`src/rtl/count_ctrl_pkg.sv`:
```
// Shared types and constants for the counter enable generator.
package count_ctrl_pkg;

    typedef enum logic {
        IDLE = 1'b0,
        RUN  = 1'b1
    } state_t;

    localparam logic MODE_EVENT = 1'b0;
    localparam logic MODE_TICK  = 1'b1;

    localparam int DEFAULT_DEBOUNCE_CYCLES = 4;

endpackage

```
`src/rtl/debounce_sync.sv`:
```
// Two-flop synchronizer followed by a level debouncer; flags the cycle in
// which a new high level is accepted so the top can register the strobe.
module debounce_sync
    import count_ctrl_pkg::*;
#(
    parameter int DEBOUNCE_CYCLES = DEFAULT_DEBOUNCE_CYCLES
) (
    input  logic clk,
    input  logic rst_n,
    input  logic i_async,
    output logic o_stable,
    output logic o_rise
);

    localparam int CNT_W = (DEBOUNCE_CYCLES > 1) ? $clog2(DEBOUNCE_CYCLES) : 1;
    localparam logic [CNT_W-1:0] CNT_LAST = CNT_W'(DEBOUNCE_CYCLES - 1);

    logic             r_sync1;
    logic             r_sync2;
    logic             r_stable;
    logic [CNT_W-1:0] r_cnt;
    logic             w_differs;
    logic             w_settle;

    assign w_differs = (r_sync2 != r_stable);
    assign w_settle  = w_differs && (r_cnt == CNT_LAST);

    // Combinational so the top's enable register lands on the same edge as
    // the stable level it reports.
    assign o_rise   = w_settle && r_sync2;
    assign o_stable = r_stable;

    always_ff @(posedge clk or negedge rst_n) begin
        if (!rst_n) begin
            r_sync1  <= 1'b0;
            r_sync2  <= 1'b0;
            r_stable <= 1'b0;
            r_cnt    <= '0;
        end else begin
            r_sync1 <= i_async;
            r_sync2 <= r_sync1;
            if (!w_differs) begin
                r_cnt <= '0;
            end else if (w_settle) begin
                r_stable <= r_sync2;
                r_cnt    <= '0;
            end else begin
                r_cnt <= r_cnt + CNT_W'(1);
            end
        end
    end

endmodule

```
`src/rtl/count_enable_gen.sv`:
```
// Run/stop gated enable strobe for the 4-bit up-counter, sourced from either
// a debounced event edge or a programmable prescaler.
module count_enable_gen
    import count_ctrl_pkg::*;
#(
    parameter int DEBOUNCE_CYCLES = DEFAULT_DEBOUNCE_CYCLES,
    parameter int PRESCALE_W      = 8
) (
    input  logic                  clk,
    input  logic                  rst_n,
    input  logic                  run,
    input  logic                  mode,
    input  logic [PRESCALE_W-1:0] prescale,
    input  logic                  event_in,
    output logic                  enable,
    output logic                  active,
    output logic                  evt_stable
);

    state_t                r_state;
    logic                  r_mode_q;
    logic [PRESCALE_W-1:0] r_pcnt;
    logic                  r_enable;
    logic                  r_active;

    state_t w_next;
    logic   w_rise;
    logic   w_run_hold;
    logic   w_mode_chg;
    logic   w_tick_go;
    logic   w_tick_hit;
    logic   w_evt_hit;

    debounce_sync #(
        .DEBOUNCE_CYCLES(DEBOUNCE_CYCLES)
    ) u_debounce (
        .clk      (clk),
        .rst_n    (rst_n),
        .i_async  (event_in),
        .o_stable (evt_stable),
        .o_rise   (w_rise)
    );

    assign w_next = run ? RUN : IDLE;

    // Both sources only fire while staying in RUN, and a mode switch costs one
    // cycle so the prescaler always restarts from a clean zero.
    assign w_run_hold = (r_state == RUN) && (w_next == RUN);
    assign w_mode_chg = (mode != r_mode_q);
    assign w_tick_go  = w_run_hold && (mode == MODE_TICK) && !w_mode_chg;
    assign w_tick_hit = w_tick_go && (r_pcnt >= prescale);
    assign w_evt_hit  = w_run_hold && (mode == MODE_EVENT) && !w_mode_chg && w_rise;

    always_ff @(posedge clk or negedge rst_n) begin
        if (!rst_n) begin
            r_state  <= IDLE;
            r_mode_q <= MODE_EVENT;
            r_pcnt   <= '0;
            r_enable <= 1'b0;
            r_active <= 1'b0;
        end else begin
            r_state  <= w_next;
            r_active <= (w_next == RUN);
            r_mode_q <= mode;
            r_enable <= w_tick_hit || w_evt_hit;
            if (!w_tick_go || w_tick_hit) begin
                r_pcnt <= '0;
            end else begin
                r_pcnt <= r_pcnt + PRESCALE_W'(1);
            end
        end
    end

    assign enable = r_enable;
    assign active = r_active;

endmodule

```
`config.mk`:
```
export PLATFORM = ihp-sg13g2
export DESIGN_NAME = count_enable_gen
export DESIGN_NICKNAME = d
export VERILOG_FILES = /design/src/rtl/count_ctrl_pkg.sv /design/src/rtl/debounce_sync.sv /design/src/rtl/count_enable_gen.sv
export SDC_FILE = /design/constraint.sdc
export NUM_CORES = 1
export LEC_CHECK = 0
export CAP_MARGIN = 20
export CORE_AREA = 25 25 88 91
export CTS_BUF_LIST = sg13g2_buf_16
export CTS_CLUSTER_SIZE = 6
export DETAILED_ROUTE_END_ITERATION = 10
export DIE_AREA = 0 0 113 116
export DONT_BUFFER_PORTS = 1
export MAX_ROUTING_LAYER = Metal4
export PLACE_DENSITY = 0.62
export SYNTH_ARGS = -nofsm -noshare
export SYNTH_HDL_FRONTEND = slang
export SYNTH_SLANG_ARGS = --single-unit
```
`constraint.sdc`:
```
create_clock -name clk -period 3.3 [get_ports clk]
set_clock_uncertainty 0.15 [all_clocks]
set_input_delay 0.495 -clock clk [delete_from_list [all_inputs] [get_ports clk]]
set_output_delay 0.495 -clock clk [all_outputs]
set_load 0.01 [all_outputs]
```
==> flow_summary_export.csv, run 1 <==
group,metric,value,unit
floorplanning,taps,0,
power,leakage,159.0,nW
clock_network,postCtsSetupBuffers,0,
clock_network,numCtsBuffers,5,
run_status,status,"finished, final reports clean",
route,drtIter0Drc,9,
timing,tns,0,ps
route,routed_wirelength,2084,um
power,peakVddDrop,3848,uV
floorplanning,die_w,113,um
worst_setup_path,startpoint_type,"input port",
yosys,synth_top_area_share,56.11,%
yosys,yosys_warnings,1,
clock_network,postCtsResizedCells,0,
route,via_per_inst,6.494,
floorplanning,fp.dieH,116,um
route,drt_pass1_iterations,2,
placement,io_buffer_count,0,
clock_network,cts_num_sinks,16,
timing,finalHoldViolations,0,
clock_network,cts_hold_buf,0,
finish,diodes,0,
finish,syn_to_final_growth,16.23,%
floorplanning,initial_utilization,34.84,%
yosys,ys.flop_type,"dfrbpq_1",
finish,layout_common_cells,"16 x dfrbpq_1, 8 x xnor2_1, 6 x and2_1, 6 x nor2b_1, 6 x nand2b_1",
route,drc,0,
timing,final-setup-viol-count,0,
clock_network,path_clk_slew,20,ps
timing,worst-slew-pin-transition,434.0,ps
placement,gp_congestion,0.6011,
yosys,syn-instance-count,76,
worst_setup_path,worstSetupPathType,"input port to register",
yosys,synth.largest_area_cell,"dfrbpq_1",
timing,period_minus_slack,1463,ps
global_route,overflow,0,
worst_setup_path,path_max_fanout,8,
yosys,syn_area_per_cell,18.38,um^2
finish,final_util,40.50,%
timing,rsz0062_at_grt,"false",
power,pwr_density_cell,374.6,mW/mm^2
global_route,grt_usage,3.499,%
placement,dp.final_hpwl,1680,um
clock_network,htree_levels,2,
timing,finalCritPeriodShare,44.33,%
global_route,antenna_found_initial,0,
clock_network,cts_tree,"built",
finish,nets,96,
yosys,ys_seq_elements,16,
yosys,ys_types,22,
floorplanning,dieArea,0.01311,mm^2
finish,drive_above_1_share,9.877,%
route,ant_nets,0,
worst_setup_path,worst_ep_arrival_time,1320,ps
clock_network,cts_buffer_depth,2,
timing,final_max_slew_viol_count,0,
floorplanning,num_rows,17,
job,maxCapViolations,0,
yosys,synth_area_leaders,"dfrbpq_1 56%, xnor2_1 8.3%, and2_1 3.9%",
route,detail_route.wl_per_cell,25.73,um
timing,clock.fmax,0.6835,GHz
min_path,min-delay-path-class,"register to register",
worst_setup_path,worst-endpoint-required,3160,ps
timing,drv_fanout,0,
clock_network,clk_latency,130,ps
route,vias,526,
clock_network,root_buffer,"buf_16",
timing,holdWs,39.29,ps
floorplanning,core-area,0.004010,mm^2
yosys,synth_area,0.001397,mm^2
global_route,grt_pass1_vias,541,
global_route,grt_pass1_wl,3448,um
floorplanning,io_pins,16,
yosys,synth_fp_nets,89,
finish,layout_commonest_cell,"dfrbpq_1",
global_route,grt_max_degree,17,
yosys,ys_seq_area_share,56.11,%
timing,timing.slew.headroom,82.69,%
worst_setup_path,endpoint_kind,"register",
[worst paths after layout]
kind                                    start  slack (ps)  depth (start not counted)                   to
max                               prescale[4]        1840                          5            r_pcnt[5]
min                        u_debounce.r_sync1          40                          0   u_debounce.r_sync2
max reg2reg                         r_pcnt[0]        1960                          5            r_pcnt[5]
min reg2reg                u_debounce.r_sync1          40                          0   u_debounce.r_sync2
max in group asynchronous               rst_n        2670                          0            r_pcnt[0]
min in group asynchronous               rst_n         310                          0  u_debounce.r_cnt[1]
[synth_stat cells (2+ instances only)]
master,count
a21oi_1,3
a221oi_1,2
and2_1,6
dfrbpq_1,16
inv_1,5
nand2_1,3
nand2b_1,6
nand3_1,2
nand4_1,2
nor2_1,4
nor2b_1,6
o21ai_1,4
xnor2_1,8
[report_power, final]
part | switching (mW) | total (mW) | internal, mW
clock | 0.0631 | 0.283 | 0.220
sequential | 0.0133 | 0.300 | 0.287
combinational | 0.00982 | 0.0251 | 0.0153
total | 0.0863 | 0.608 | 0.522
[stage by stage]
stage | power, mW | std cells | area, um^2 | worst slack [ps]
final | 0.6083 | 81 | 1624 | 1837
after global routing | 0.6262 | 81 | 1624 | 1739
after CTS | 0.6118 | 81 | 1624 | 1809
after detailed placement | 0.3271 | 76 | 1397 | 1675
after global placement | 0.3259 | 76 | 1397 | 1728
after floorplan | 0.3204 | 76 | 1397 | 1861
[cell families (layout without fill, tap and decap cells)]
| family | Yosys count | count (layout) | share of synthesized area, % |
|---|---|---|---|
| and+or+nand+nor | 34 | 34 | 22.86 |
| DFF | 16 | 16 | 56.11 |
| AOI/OAI and AO/OA | 11 | 11 | 8.439 |
| xor gates and xnor gates | 9 | 9 | 9.351 |
| buffers and inverters | 5 | 10 | 1.948 |
| muxes | 1 | 1 | 1.299 |
[layer usage]
metal	routed length [um]	track usage, %	part of all wire [%]
Metal4	16	0	0.77
Metal3	997	3.975	48
Metal5	0	-	0
Metal2	1069	6.399	51
[critical path, stage by stage]
cell and delay [ps]:
inv_1 40, a221oi_1 130, o21ai_1 100, a221oi_1 380
nor2b_1 180
[cell type report]
| class | count | area, um^2 |
|---|---|---|
| fillers | 249 | 2386 |
| clock buffers | 5 | 226.8 |
| flip-flops and latches | 16 | 783.8 |
| multi-input cells | 55 | 586.1 |
| inverters | 5 | 27.22 |
[registers in the layout (all words and copies together), names as in the netlist]
name	flops
r_mode_q	1
u_debounce.o_stable	1
active	1
enable	1
r_pcnt	8
u_debounce.r_sync2	1
u_debounce.r_cnt	2
u_debounce.r_sync1	1
Power figures use the tool's default switching activity.
==> inputs of run 2 (changes only) <==
ABC_AREA = 1   (was not set)
PLACE_DENSITY = 0.63   (was 0.62)
clock period = 1.4 ns   (was 3.3 ns; I/O delays follow)
==> run 2 against run 1 <==
Cell count up 12%. Via count down 5.7%. Clock-buffer cell count unchanged. Routed wire length down 6.3%. Global-route usage down 0.37 points. Utilization up 1.7 points. Clock power up 140%. Area after synthesis up 1.3%. Combinational power up 94%. Total power up 130%. Register-to-register slack worse by 1700 ps. First-iteration DRC count up 78%.
==> flow_summary_export.csv, run 2 <==
group,metric,value,unit
run_status,status,"finished, final reports clean",
global_route,grt_pass1_vias,531,
min_path,min-delay-path-class,"input port to async pin",
yosys,synth.largest_area_cell,"dfrbpq_1",
yosys,ys_seq_elements,16,
clock_network,postCtsSetupBuffers,0,
finish,syn_to_final_growth,19.49,%
floorplanning,initial_utilization,35.29,%
timing,final-setup-viol-count,0,
yosys,synth_common_cells,"16 x dfrbpq_1, 12 x nand2_1, 9 x inv_1, 8 x nor2b_1",
worst_setup_path,worstSetupPathType,"register to register",
power,pwr_density_cell,837.7,mW/mm^2
finish,final_util,42.17,%
floorplanning,dieArea,0.01311,mm^2
timing,final_max_slew_viol_count,0,
global_route,grt_usage,3.132,%
worst_setup_path,startpoint_type,"register",
global_route,overflow,0,
floorplanning,io_pins,16,
timing,tns,0,ps
yosys,synth_fp_nets,96,
finish,layout_common_cells,"16 x dfrbpq_1, 12 x nand2_1, 9 x inv_1, 8 x nor2b_1",
finish,diodes,0,
route,ant_nets,0,
placement,placedCellCount,83,
yosys,synth_area,0.001415,mm^2
route,drtIter0Drc,16,
yosys,ys_types,20,
clock_network,postCtsResizedCells,0,
timing,finalCritPeriodShare,82.44,%
route,routed_wirelength,1952,um
global_route,grt_max_degree,17,
worst_setup_path,worst-endpoint-required,1250,ps
worst_setup_path,path_max_fanout,8,
yosys,ys_seq_area_share,55.39,%
yosys,syn-instance-count,83,
placement,dp.final_hpwl,1571,um
finish,layout_commonest_cell,"dfrbpq_1",
power,leakage,156.1,nW
yosys,yosys_warnings,1,
route,vias,496,
placement,gp_congestion,0.5795,
yosys,ys.flop_type,"dfrbpq_1",
yosys,synth_top_area_share,55.39,%
worst_setup_path,worst_ep_arrival_time,1010,ps
timing,finalHoldViolations,0,
finish,nets,106,
floorplanning,core-area,0.004010,mm^2
clock_network,cts_tree,"built",
floorplanning,fp.dieH,116,um
finish,drive_above_1_share,19.78,%
timing,worst_slack,245.9,ps
placement,place_ws,238.1,ps
clock_network,root_buffer,"buf_16",
route,drt_pass1_iterations,4,
worst_setup_path,endpoint_kind,"register",
route,via_per_inst,5.451,
timing,period_minus_slack,1154,ps
timing,drv_fanout,0,
global_route,grt_pass1_wl,3153,um
floorplanning,num_rows,17,
clock_network,cts_hold_buf,3,
finish,largest_reg_flops,8,
yosys,syn_area_per_cell,17.05,um^2
yosys,synth_most_common_cell,"dfrbpq_1",
clock_network,numCtsBuffers,5,
clock_network,cts_buffer_depth,2,
job,maxCapViolations,0,
clock_network,htree_levels,2,
clock_network,clk_latency,130,ps
timing,rsz0062_at_grt,"false",
finish,stdcell_count,91,
finish,largest_registers,"r_pcnt: 8 flops, u_debounce.r_cnt: 2 flops",
global_route,antenna_found_initial,0,
clock_network,cts_num_sinks,16,
timing,worst-slew-pin-transition,130.2,ps
clock_network,path_clk_slew,20,ps
power,peakVddDrop,10330,uV
route,drc,0,
finish,regMostFlops,"r_pcnt",
route,detail_route.wl_per_cell,21.45,um
floorplanning,taps,0,
timing,timing.slew.headroom,94.81,%
placement,io_buffer_count,0,
timing,clock.fmax,0.8665,GHz
yosys,synth_area_leaders,"dfrbpq_1 55%, nand2_1 6.2%, xnor2_1 6.2%",
floorplanning,die_w,113,um
finish,fillers,245,
## run 2: cell count changes in the layout (fill, tap and decap cells not counted), moves of 3 or more
cell	delta
nand2_2	+6
inv_1	+4
nand2b_1	-3
and2_1	-6
a22oi_1	+3
nand2_1	+9
o21ai_1	-3
a21oi_1	-3
dlygate4sd3_1	+3
## run 2: area by class of cell
class | count | area [um^2] | area share (%)
sequential | 16 | 783.8 | 46.35
multi-input combinational | 55 | 553.4 | 32.73
clock buffer | 5 | 226.8 | 13.41
inverter | 12 | 78.02 | 4.614
timing repair buffer | 3 | 48.99 | 2.897
## run 2: cells by family (layout without fill, tap and decap cells)
| family | after synthesis | in the layout | share of synthesized area [%] |
|---|---|---|---|
| simple gates | 42 | 42 | 27.18 |
| compound gates | 5 | 5 | 3.708 |
| xor+xnor | 8 | 8 | 8.206 |
| buf+inv | 12 | 20 | 5.513 |
| flops | 16 | 16 | 55.39 |
## run 2: routing by layer
layer	track usage [%]	vias up	routed length (um)
Metal2	5.907	208	1123
Metal5	-	-	0
Metal1	-	288	-
Metal3	3.415	0	829
Metal4	0	0	0
## run 2: worst paths after layout
check,startpoint,endpoint,slack [ps],cells past startpoint
setup / recovery,r_pcnt[1],r_pcnt[5],250,13
min in group clk,u_debounce.r_sync1,u_debounce.r_sync2,40,0
setup reg to reg,r_pcnt[1],r_pcnt[5],250,13
hold / removal,rst_n,r_pcnt[5],30,0
hold reg to reg,u_debounce.r_sync1,u_debounce.r_sync2,40,0
max in group asynchronous,rst_n,u_debounce.r_sync1,1050,0
## run 2: stage by stage
step                power [mW]  hold slack, ps  cell area, um^2
floorplan               0.7333           33.58             1415
global placement        0.7447           34.58             1415
detailed placement      0.7464           34.22             1415
CTS                      1.428           30.24             1691
global route             1.456           31.27             1691
finish                   1.417           28.18             1691
## run 2: critical path: stages (launching register included)
cell and delay (ps):
dfrbpq_1 220, inv_4 40, nand2_1 40, nand2_1 40, nand2_1 50, nand2_1 40, nand2_1 50, nand2_1 50
nand2_2 50, nand2_2 30, nand2_2 50, nand2_2 40, nand2_2 100, nor2b_1 80
## run 2: power by group
group	internal, mW	total [mW]	switching, mW
registers	0.674	0.697	0.0232
clock network	0.518	0.670	0.152
logic	0.0254	0.0488	0.0234
